## config.mk

```make
export PLATFORM = ihp-sg13g2
export DESIGN_NAME = control_sequencer
export DESIGN_NICKNAME = d
export VERILOG_FILES = /design/src/rtl/control_sequencer.sv
export SDC_FILE = /design/constraint.sdc
export NUM_CORES = 1
export LEC_CHECK = 0
export BUFFER_PORTS_ARGS = -buffer_cell sg13g2_buf_4
export CAP_MARGIN = 20
export CORE_AREA = 18 18 98 101
export CTS_CLUSTER_DIAMETER = 100
export DETAILED_ROUTE_END_ITERATION = 10
export DIE_AREA = 0 0 116 119
export PLACE_DENSITY_LB_ADDON = 0.05
export SYNTH_ARGS = -nofsm -noshare
export SYNTH_HDL_FRONTEND = slang
export SYNTH_SLANG_ARGS = --single-unit
```

## constraint.sdc

```tcl
create_clock -name clk -period 1.4 [get_ports clk]
set_clock_uncertainty 0.15 [all_clocks]
set_input_delay 0.07 -clock clk [delete_from_list [all_inputs] [get_ports clk]]
set_output_delay 0.07 -clock clk [all_outputs]
set_load 0.01 [all_outputs]
```

## src/rtl/control_sequencer.sv

```systemverilog
// Hardwired Moore control unit sequencing the bus datapath through fetch/decode/execute.
// Define CU_MULDIV_EN to decode mul/div (LO/HI writeback); otherwise both act as nop.
module control_sequencer #(
    parameter int         MEM_WAIT = 1,
    parameter logic [3:0] ALU_ADD  = 4'd3,
    parameter logic [3:0] ALU_SUB  = 4'd4,
    parameter logic [3:0] ALU_AND  = 4'd5,
    parameter logic [3:0] ALU_OR   = 4'd6,
    parameter logic [3:0] ALU_MUL  = 4'd15,
    parameter logic [3:0] ALU_DIV  = 4'd14
) (
    input  logic        clk,
    input  logic        reset,
    input  logic [31:0] IRval,
    output logic        PCout, Zlowout, Zhighout, MDRout, Cout, Rout, BAout,
    output logic        PCin, IRin, MARin, MDRin, Yin, Zin, Rin, HIin, LOin,
    output logic        GRA, GRB, GRC,
    output logic        IncPc,
    output logic        read, write,
    output logic [1:0]  mdr_read,
    output logic [3:0]  control,
    output logic        run,
    output logic [4:0]  state_D
);
    typedef enum logic [4:0] {
        S_IDLE = 5'd0, S_T0 = 5'd1, S_T1 = 5'd2, S_T2 = 5'd3, S_T3 = 5'd4,
        S_T4 = 5'd5, S_T5 = 5'd6, S_T6 = 5'd7, S_T7 = 5'd8, S_HALT = 5'd31
    } state_t;

    typedef struct packed {
        logic pcout, zlowout, zhighout, mdrout, cout, rout, baout;
        logic pcin, irin, marin, mdrin, yin, zin, rin, hiin, loin;
        logic gra, grb, grc, incpc, rd, wr;
        logic [1:0] mdr_sel;
        logic [3:0] alu;
        logic run;
    } ctrl_t;

    localparam logic [2:0] WAIT_LOAD = 3'(MEM_WAIT - 1);

    state_t     r_state, w_next_state;
    logic [2:0] r_cnt, w_next_cnt;
    ctrl_t      r_ctrl, w_ctrl;

    logic [4:0] w_opcode;
    logic       w_is_alu3, w_is_imm, w_is_ldi, w_is_ld, w_is_st, w_is_jr, w_is_halt;
    logic       w_is_muldiv, w_is_addr;
    logic [3:0] w_alu_op;
    logic       w_unused_ir;

    assign w_opcode    = IRval[31:27];
    assign w_unused_ir = ^IRval[26:0];

    always_comb begin
        w_is_alu3 = w_opcode inside {5'd3, 5'd4, 5'd5, 5'd6};
        w_is_imm  = w_opcode inside {5'd12, 5'd13, 5'd14};
        w_is_ldi  = (w_opcode == 5'd1);
        w_is_ld   = (w_opcode == 5'd0);
        w_is_st   = (w_opcode == 5'd2);
        w_is_jr   = (w_opcode == 5'd20);
        w_is_halt = (w_opcode == 5'd25);
`ifdef CU_MULDIV_EN
        w_is_muldiv = (w_opcode == 5'd15) || (w_opcode == 5'd16);
`else
        w_is_muldiv = 1'b0;
`endif
        w_is_addr = w_is_ldi | w_is_ld | w_is_st;
        case (w_opcode)
            5'd4:         w_alu_op = ALU_SUB;
            5'd5, 5'd13:  w_alu_op = ALU_AND;
            5'd6, 5'd14:  w_alu_op = ALU_OR;
            5'd15:        w_alu_op = ALU_MUL;
            5'd16:        w_alu_op = ALU_DIV;
            default:      w_alu_op = ALU_ADD;
        endcase
    end

    // Memory waits: the counter is loaded on entry and the state holds until it reaches 0.
    always_comb begin
        w_next_state = S_IDLE;
        w_next_cnt   = 3'd0;
        case (r_state)
            S_IDLE: w_next_state = S_T0;
            S_T0: begin
                w_next_state = S_T1;
                w_next_cnt   = WAIT_LOAD;
            end
            S_T1: begin
                if (r_cnt == 3'd0) begin
                    w_next_state = S_T2;
                end else begin
                    w_next_state = S_T1;
                    w_next_cnt   = r_cnt - 3'd1;
                end
            end
            S_T2: w_next_state = S_T3;
            S_T3: begin
                if (w_is_halt)
                    w_next_state = S_HALT;
                else if (w_is_alu3 || w_is_imm || w_is_addr || w_is_muldiv)
                    w_next_state = S_T4;
                else
                    w_next_state = S_T0;
            end
            S_T4: w_next_state = S_T5;
            S_T5: begin
                if (w_is_ld) begin
                    w_next_state = S_T6;
                    w_next_cnt   = WAIT_LOAD;
                end else if (w_is_st || w_is_muldiv) begin
                    w_next_state = S_T6;
                end else begin
                    w_next_state = S_T0;
                end
            end
            S_T6: begin
                if (w_is_ld && r_cnt != 3'd0) begin
                    w_next_state = S_T6;
                    w_next_cnt   = r_cnt - 3'd1;
                end else if (w_is_ld) begin
                    w_next_state = S_T7;
                end else if (w_is_st) begin
                    w_next_state = S_T7;
                    w_next_cnt   = WAIT_LOAD;
                end else begin
                    w_next_state = S_T0;
                end
            end
            S_T7: begin
                if (w_is_st && r_cnt != 3'd0) begin
                    w_next_state = S_T7;
                    w_next_cnt   = r_cnt - 3'd1;
                end else begin
                    w_next_state = S_T0;
                end
            end
            S_HALT: w_next_state = S_HALT;
            default: w_next_state = S_IDLE;
        endcase
    end

    // Strobes are decoded from the state being entered so they register in step with it.
    always_comb begin
        w_ctrl     = '0;
        w_ctrl.run = (w_next_state != S_IDLE) && (w_next_state != S_HALT);
        case (w_next_state)
            S_T0: begin
                w_ctrl.pcout = 1'b1; w_ctrl.marin = 1'b1; w_ctrl.incpc = 1'b1;
                w_ctrl.zin   = 1'b1; w_ctrl.alu   = ALU_ADD;
            end
            S_T1: begin
                w_ctrl.zlowout = 1'b1; w_ctrl.pcin = 1'b1; w_ctrl.rd = 1'b1;
                w_ctrl.mdr_sel = 2'b01; w_ctrl.mdrin = (w_next_cnt == 3'd0);
            end
            S_T2: begin
                w_ctrl.mdrout = 1'b1; w_ctrl.irin = 1'b1;
            end
            S_T3: begin
                if (w_is_alu3 || w_is_imm) begin
                    w_ctrl.grb = 1'b1; w_ctrl.rout = 1'b1; w_ctrl.yin = 1'b1;
                end else if (w_is_addr) begin
                    w_ctrl.grb = 1'b1; w_ctrl.baout = 1'b1; w_ctrl.yin = 1'b1;
                end else if (w_is_jr) begin
                    w_ctrl.gra = 1'b1; w_ctrl.rout = 1'b1; w_ctrl.pcin = 1'b1;
                end else if (w_is_muldiv) begin
                    w_ctrl.gra = 1'b1; w_ctrl.rout = 1'b1; w_ctrl.yin = 1'b1;
                end
            end
            S_T4: begin
                w_ctrl.zin = 1'b1;
                w_ctrl.alu = w_alu_op;
                if (w_is_alu3) begin
                    w_ctrl.grc = 1'b1; w_ctrl.rout = 1'b1;
                end else if (w_is_muldiv) begin
                    w_ctrl.grb = 1'b1; w_ctrl.rout = 1'b1;
                end else begin
                    w_ctrl.cout = 1'b1;
                    if (w_is_addr) w_ctrl.alu = ALU_ADD;
                end
            end
            S_T5: begin
                w_ctrl.zlowout = 1'b1;
                if (w_is_ld || w_is_st) begin
                    w_ctrl.marin = 1'b1;
                end else if (w_is_muldiv) begin
`ifdef CU_MULDIV_EN
                    w_ctrl.loin = 1'b1;
`endif
                end else begin
                    w_ctrl.gra = 1'b1; w_ctrl.rin = 1'b1;
                end
            end
            S_T6: begin
                if (w_is_ld) begin
                    w_ctrl.rd = 1'b1; w_ctrl.mdr_sel = 2'b01;
                    w_ctrl.mdrin = (w_next_cnt == 3'd0);
                end else if (w_is_st) begin
                    w_ctrl.gra = 1'b1; w_ctrl.rout = 1'b1; w_ctrl.mdrin = 1'b1;
                end else begin
`ifdef CU_MULDIV_EN
                    w_ctrl.zhighout = 1'b1; w_ctrl.hiin = 1'b1;
`endif
                end
            end
            S_T7: begin
                if (w_is_st) begin
                    w_ctrl.wr = 1'b1;
                end else begin
                    w_ctrl.mdrout = 1'b1; w_ctrl.gra = 1'b1; w_ctrl.rin = 1'b1;
                end
            end
            default: w_ctrl = '0;
        endcase
    end

    always_ff @(posedge clk or posedge reset) begin
        if (reset) begin
            r_state <= S_IDLE;
            r_cnt   <= 3'd0;
            r_ctrl  <= '0;
        end else begin
            r_state <= w_next_state;
            r_cnt   <= w_next_cnt;
            r_ctrl  <= w_ctrl;
        end
    end

    assign PCout    = r_ctrl.pcout;
    assign Zlowout  = r_ctrl.zlowout;
    assign Zhighout = r_ctrl.zhighout;
    assign MDRout   = r_ctrl.mdrout;
    assign Cout     = r_ctrl.cout;
    assign Rout     = r_ctrl.rout;
    assign BAout    = r_ctrl.baout;
    assign PCin     = r_ctrl.pcin;
    assign IRin     = r_ctrl.irin;
    assign MARin    = r_ctrl.marin;
    assign MDRin    = r_ctrl.mdrin;
    assign Yin      = r_ctrl.yin;
    assign Zin      = r_ctrl.zin;
    assign Rin      = r_ctrl.rin;
    assign HIin     = r_ctrl.hiin;
    assign LOin     = r_ctrl.loin;
    assign GRA      = r_ctrl.gra;
    assign GRB      = r_ctrl.grb;
    assign GRC      = r_ctrl.grc;
    assign IncPc    = r_ctrl.incpc;
    assign read     = r_ctrl.rd;
    assign write    = r_ctrl.wr;
    assign mdr_read = r_ctrl.mdr_sel;
    assign control  = r_ctrl.alu;
    assign run      = r_ctrl.run;
    assign state_D  = r_state;
endmodule

```

==> run summary, run 1 <==
failing checks: setup timing
Synth top area share: 52.5%
worst min-delay path class: in2async
Core Area: 6330 um^2
Critical Path RT: 1.34 ns
drt via density: 5.34
peak supply drop: 0.00728 V
FMAX: 0.712 GHz
die height: 119 um
max-fanout violation count: 0
gp weighted congestion: 0.503
R2R depth: 8
clock sink total: 29
main combinational cell family by area after synthesis: simple AND/OR/NAND/NOR gates
IO Count: 68
Initial Utilization: 42.8%
Slew Viols, Final: 0
Cell Rows: 21
Synth area leader: dfrbpq_1
Die W: 116 um
full die area: 13800 um^2
CTS Buf Count: 9
max reg flops: 5
wire length per cell: 20.3 um
RSZ-0062 raised after global routing: true
clk buf depth: 2
Seq cells post-synth: 29
Clock Latency Late Sink: 0.22 ns
setup slack after layout: -0.00456 ns
Synth warnings: 1
via count: 1468
GR Overflow Total: 0
CTS clk-pin slew, worst paths: 0.03 ns
XOR/XNOR share of the synthesized area: 0.536%
top-count cell post-synth: dfrbpq_1
detailed placement HPWL: 4460 um
crit path kind: reg2reg
worst rel slew slack: 89.5%
first-pass GRT wire length: 8830 um
pin count of the biggest net entering global routing: 9
Simple-Gate Fraction of Synth Area: 27.5%
Least-Margin Pin Slew: 0.263 ns
synthesized area per cell: 15.5 um^2
RR Endpoint: MDRin
CTS tree: done
post-synthesis cell type count: 25
compound-gate portion of the synthesized area: 11.4%
total design power: 3.14 mW
reg2reg start: state_D[0]
period utilization: 100%
Initial DRC Count: 69
n_taps: 0
initial antenna violation count: 0
DP Worst Slack: -0.0784 ns
Leak Pwr: 179 nW
Hold Fails Final Rpt: 0
Worst Path Max Fanout: 3
sequential area share after synthesis: 52.5%
status: finished, violations left
# Max-Cap Violations: 0
vias in the first global route: 1522
fin util: 61.4%
CP arrival: 1.34 ns
# diodes: 0
ANT nets after route: 0
# nets final: 308
power density cells: 809 nW/um^2
PortBufs: 35
crit path time final: 1.40 ns
share of layout cells above drive strength 1: 26.2%
Netlist Area Pre-Place: 2710 um^2
Commonest cells post-synth: 29 x dfrbpq_1, 20 x nor2_1, 16 x buf_1
H-tree level count: 3
R2R Setup Slk: -0.005 ns
Total Wirelength: 5580 um
Cells after Synth: 175
ys flop type: dfrbpq_1
crit start category: flip-flop
Synth area leaders: dfrbpq_1 52%, nor2_1 5.4%, o21ai_1 4.7%
Detailed Routing Iterations Pass 1: 4
CTS Root Cell: buf_4
area grow syn2layout: 43.4%
kind of end point of the critical path: flip-flop
Setup-failing EPs final: 1
Tot GR Track Use: 5.83%
multiplexer share of the synthesized area: 0%
DRC viols: 0
==> metal layers <==
layer	vias up	track usage [%]	routed length, um
Metal1	803	-	-
Metal2	645	13.8	2840
Metal3	20	10.0	2650
Metal4	0	0	91
Metal5	-	0	0
==> report_power, final <==
part           internal, mW  switching, mW
registers              1.42         0.0739
clock network         0.240          0.187
logic                 0.631          0.584
==> worst max-delay path: stages, from the launching register on <==
cell and delay, ns:
dfrbpq_2 0.20, nor2b_2 0.09, a221oi_1 0.20, buf_1 0.13
a22oi_1 0.06, o21ai_1 0.15, nand3_1 0.11, buf_2 0.11
a22oi_1 0.07
==> worst max-delay path by stage <==
stage                     startpoint     to
final                     state_D[0]  MDRin
after global routing      state_D[0]  MDRin
after CTS                 state_D[0]  MDRin
after detailed placement  state_D[0]    Zin
after global placement    state_D[0]  MARin
after floorplan           state_D[0]  MARin
==> cells by family (layout without fill, tap and decap cells) <==
| family | after synthesis | count (layout) |
|---|---|---|
| xor+xnor | 1 | 1 |
| flops | 29 | 29 |
| simple gates | 83 | 83 |
| other cells | 1 | 5 |
| buf+inv | 30 | 126 |
| compound gates | 31 | 31 |
==> stage by stage <==
stage | std cells | TNS, ns | instance area (um^2) | hold WS, ns
finish | 275 | -0.00456 | 3880 | 0.0198
global route | 275 | -0.599 | 3880 | 0.0197
CTS | 270 | -0.00790 | 3740 | 0.0122
detailed placement | 253 | -0.507 | 3520 | 0.129
global placement | 253 | -0.322 | 3520 | 0.124
floorplan | 179 | 0 | 2740 | 0.0500
==> cell usage in the layout (no fill, tap or decap) <==
cell | netlist | final
buf_2 | 0 | 5
and4_1 | 3 | 2
nor4_2 | 1 | 2
xnor2_1 | 1 | 1
nand3_1 | 8 | 8
nor2b_2 | 0 | 1
nand2_1 | 12 | 12
nor2_2 | 0 | 3
and2_1 | 5 | 5
buf_8 | 1 | 2
a21oi_2 | 0 | 4
tielo | 1 | 5
a21o_1 | 2 | 2
nor3_2 | 0 | 2
a21oi_1 | 8 | 4
nand2b_1 | 5 | 5
and4_2 | 0 | 1
and3_1 | 1 | 1
dfrbpq_2 | 0 | 4
o21ai_1 | 14 | 14
dfrbpq_1 | 29 | 25
inv_1 | 13 | 14
nand4_1 | 3 | 3
a221oi_1 | 2 | 2
buf_4 | 0 | 45
dlygate4sd3_1 | 0 | 2
buf_1 | 16 | 56
inv_4 | 0 | 2
nor2_1 | 20 | 17
or2_2 | 0 | 1
nor3_1 | 7 | 5
or2_1 | 7 | 6
nor2b_1 | 5 | 4
a22oi_1 | 5 | 5
nor4_1 | 5 | 4
or3_1 | 1 | 1
==> timing repair <==
item | 4_1_cts | 5_1_grt
endpoints found under the hold margin | 2 | 0
setup buffers | 3 | 6
setup endpoints to repair | 11 | 17
pin swaps | 9 | 12
resized for setup | 7 | 20
hold buffers | 2 | 0
==> cell type report <==
type                            count  area (um^2)
Sequential cell                    29         1430
Inverter                           13         81.6
Timing Repair Buffer              101         1050
Clock buffer                        9          131
Clock inverter                      3         16.3
Tie cell                            5         36.3
Multi-Input combinational cell    115         1130
Fill cell                         342         2440
No activity file was read; power rests on OpenSTA's default activity.
==> inputs of run 2 (changes only) <==
ABC_AREA = 1   (was default)
CORE_AREA = 18 18 97 100   (was 18 18 98 101)
DIE_AREA = 0 0 115 118   (was 0 0 116 119)
PLACE_DENSITY = 0.73   (was default)
PLACE_DENSITY_LB_ADDON = default   (was 0.05)
==> run 2 against run 1 <==
The flow now finishes without violations. Critical path depth up 4. Cell area down 9.7%. Maximum frequency up 5.2%. First-iteration DRC count down 16%. Critical path type is now in2reg. Largest power group unchanged. Highest routed layer unchanged.
==> run summary, run 2 <==
IO Count: 68
CTS tree: done
WP buf/inv: 3
Least-Margin Pin Slew: 0.222 ns
Critical Path RT: 1.34 ns
clk buf depth: 2
Synth area leader: dfrbpq_1
Tot GR Track Use: 5.22%
GR Overflow Total: 0
# Max-Cap Violations: 0
footprint of the multi-input gates: 1070 um^2
Min-Delay Endpoint: PCin
kind of end point of the critical path: flip-flop
detailed placement HPWL: 3850 um
reg2reg start: r_cnt[0]
DRC viols: 0
CTS clk-pin slew, worst paths: 0.03 ns
Largest delay share family, worst path: simple AND/OR/NAND/NOR gates
area grow syn2layout: 31.3%
Die W: 115 um
initial antenna violation count: 0
Initial DRC Count: 58
Cells after Synth: 181
full die area: 13600 um^2
R2R depth: 11
Seq cells post-synth: 29
Hold Fails Final Rpt: 0
Synth area leaders: dfrbpq_1 53%, nand2_1 6.8%, inv_1 5.7%
via count: 1232
drt via density: 5.15
pin count of the biggest net entering global routing: 9
PortBufs: 35
FMAX: 0.749 GHz
# nets final: 272
Total Wirelength: 4800 um
period utilization: 95.3%
sequential area share after synthesis: 53.2%
post-synthesis cell type count: 23
max reg flops: 5
peak supply drop: 0.00506 V
final hold slack: 0.0299 ns
CTS Buf Count: 9
CP arrival: 1.28 ns
crit path kind: in2reg
n_taps: 0
Metal2 WL: 2710 um
Worst Path Max Fanout: 5
Slowest-stage cell, CP: dlygate4sd3_1
CP max stage delay: 0.35 ns
Detailed Routing Iterations Pass 1: 4
clock sink total: 29
most frequent cells in the layout: 44 x buf_4, 30 x inv_1, 25 x dfrbpq_1
ys flop type: dfrbpq_1
RR Endpoint: MARin
wire length per cell: 20.1 um
R2R Setup Slk: 0.12 ns
Cell Rows: 21
synthesized area per cell: 14.7 um^2
status: complete, no violations
power density cells: 787 nW/um^2
crit start category: input pin
Clock Latency Late Sink: 0.21 ns
RSZ-0062 raised after global routing: true
Setup-failing EPs final: 0
CTS Root Cell: buf_4
Initial Utilization: 42.7%
DR WL Metal3: 2030 um
Fillers: 366
max-fanout violation count: 0
post-placement cell area: 3210 um^2
Leak Pwr: 193 nW
share of layout cells above drive strength 1: 33.5%
top-count cell post-synth: dfrbpq_1
worst rel slew slack: 91.1%
Cell Chain, Critical Path: dlygate4sd3_1 > buf_4 > nand2_2 > inv_1 > nand2_1 > nand3_1 > nand3_1 > nor2b_2 > nor2b_2 > nor2_2 > nand2_2 > a21oi_2
# diodes: 0
Netlist Area Pre-Place: 2670 um^2
DR WL Metal4: 65 um
Core Area: 6250 um^2
Synth top area share: 53.2%
hold path depth: 5
Synth warnings: 1
vias in the first global route: 1306
Commonest cells post-synth: 29 x dfrbpq_1, 28 x inv_1, 25 x nand2_1
Register Area: 1430 um^2
total design power: 2.76 mW
Final Cell Area: 3500 um^2
Slew Viols, Final: 0
crit path time final: 1.33 ns
ANT nets after route: 0
die height: 118 um
crit path from: IRval[28]
first-pass GRT wire length: 7820 um
gp weighted congestion: 0.473
worst min-delay path class: in2reg
H-tree level count: 3
origin of the worst min-delay path: IRval[29]
commonest non-fill, non-tap cell in the layout: buf_4
[run 2: changes by cell type after synthesis, sizes merged, moves of 5 or more]
| cell | before | now |
|---|---|---|
| buf | 17 | 8 |
| nor2 | 20 | 28 |
| nand3 | 8 | 14 |
| or2 | 7 | 1 |
| o21ai | 14 | 7 |
| nand2 | 12 | 32 |
| a22oi | 5 | 0 |
| nor4 | 6 | 1 |
| nor2b | 5 | 10 |
| inv | 13 | 29 |
[run 2: worst max path at each step]
stage / to / slack (ns) / cells past startpoint
6_report: MDRin / 0.07 / 12
5_1_grt: mdr_read[0] / -0.03 / 12
2_1_floorplan: MARin / 0.22 / 12
4_1_cts: run / 0.03 / 11
3_5_place_dp: MDRin / 0.04 / 8
3_3_place_gp: MDRin / 0.1 / 8
[run 2: final cells by class]
class / instances / share of cell area [%]
multi-input cells: 114 / 30.5
clock buffers: 9 / 3.73
repair buffers: 50 / 18.9
flip-flops and latches: 29 / 40.8
clock inverters: 3 / 0.466
tie cells: 5 / 1.04
inverters: 29 / 4.61
[run 2: tightest hold or removal path, cell delays in order]
cell     delay (ns)
buf_4          0.07
nand2_1        0.06
nor2b_2        0.05
nand3_1        0.06
nand2_1        0.05
[run 2: what timing repair did]
item / 4_1_cts / 5_1_grt
hold buffers: 5 / 0
endpoints found under the setup margin: 0 / 17
setup buffers: 0 / 1
gates resized for setup: 0 / 14
endpoints found under the hold margin: 4 / 0
[run 2: per-stage QoR]
| step | setup TNS, ns | utilization [%] | worst slack (ns) | instances |
|---|---|---|---|---|
| after global placement | 0 | 51.4 | 0.0957 | 221 |
| after global routing | -0.0980 | 56.1 | -0.0298 | 239 |
| after detailed placement | 0 | 51.4 | 0.0439 | 221 |
| after floorplan | 0 | - | 0.219 | 185 |
| after CTS | 0 | 55.1 | 0.0278 | 238 |
| final | 0 | 56.1 | 0.0654 | 239 |
[run 2: power breakdown]
group          switching [mW]  internal, mW
Clock                   0.185         0.240
Combinational           0.403         0.408
Sequential             0.0821          1.44
[run 2: per-layer routing]
| layer | global-route usage [%] | vias up | part of all wire, % |
|---|---|---|---|
| Metal5 | 0 | - | 0 |
| Metal4 | 0 | 0 | 1.4 |
| Metal3 | 8.33 | 12 | 42 |
| Metal2 | 13.0 | 532 | 56 |
| Metal1 | - | 688 | - |
[run 2: cells by family after synthesis]
group / Yosys count / share of synthesized area [%]
flip-flops: 29 / 53.2
XOR/XNOR: 2 / 1.09
AO/OA/AOI/OAI: 14 / 5.17
buffers and inverters: 37 / 8.16
other: 1 / 0.272
AND/OR/NAND/NOR: 98 / 32.1
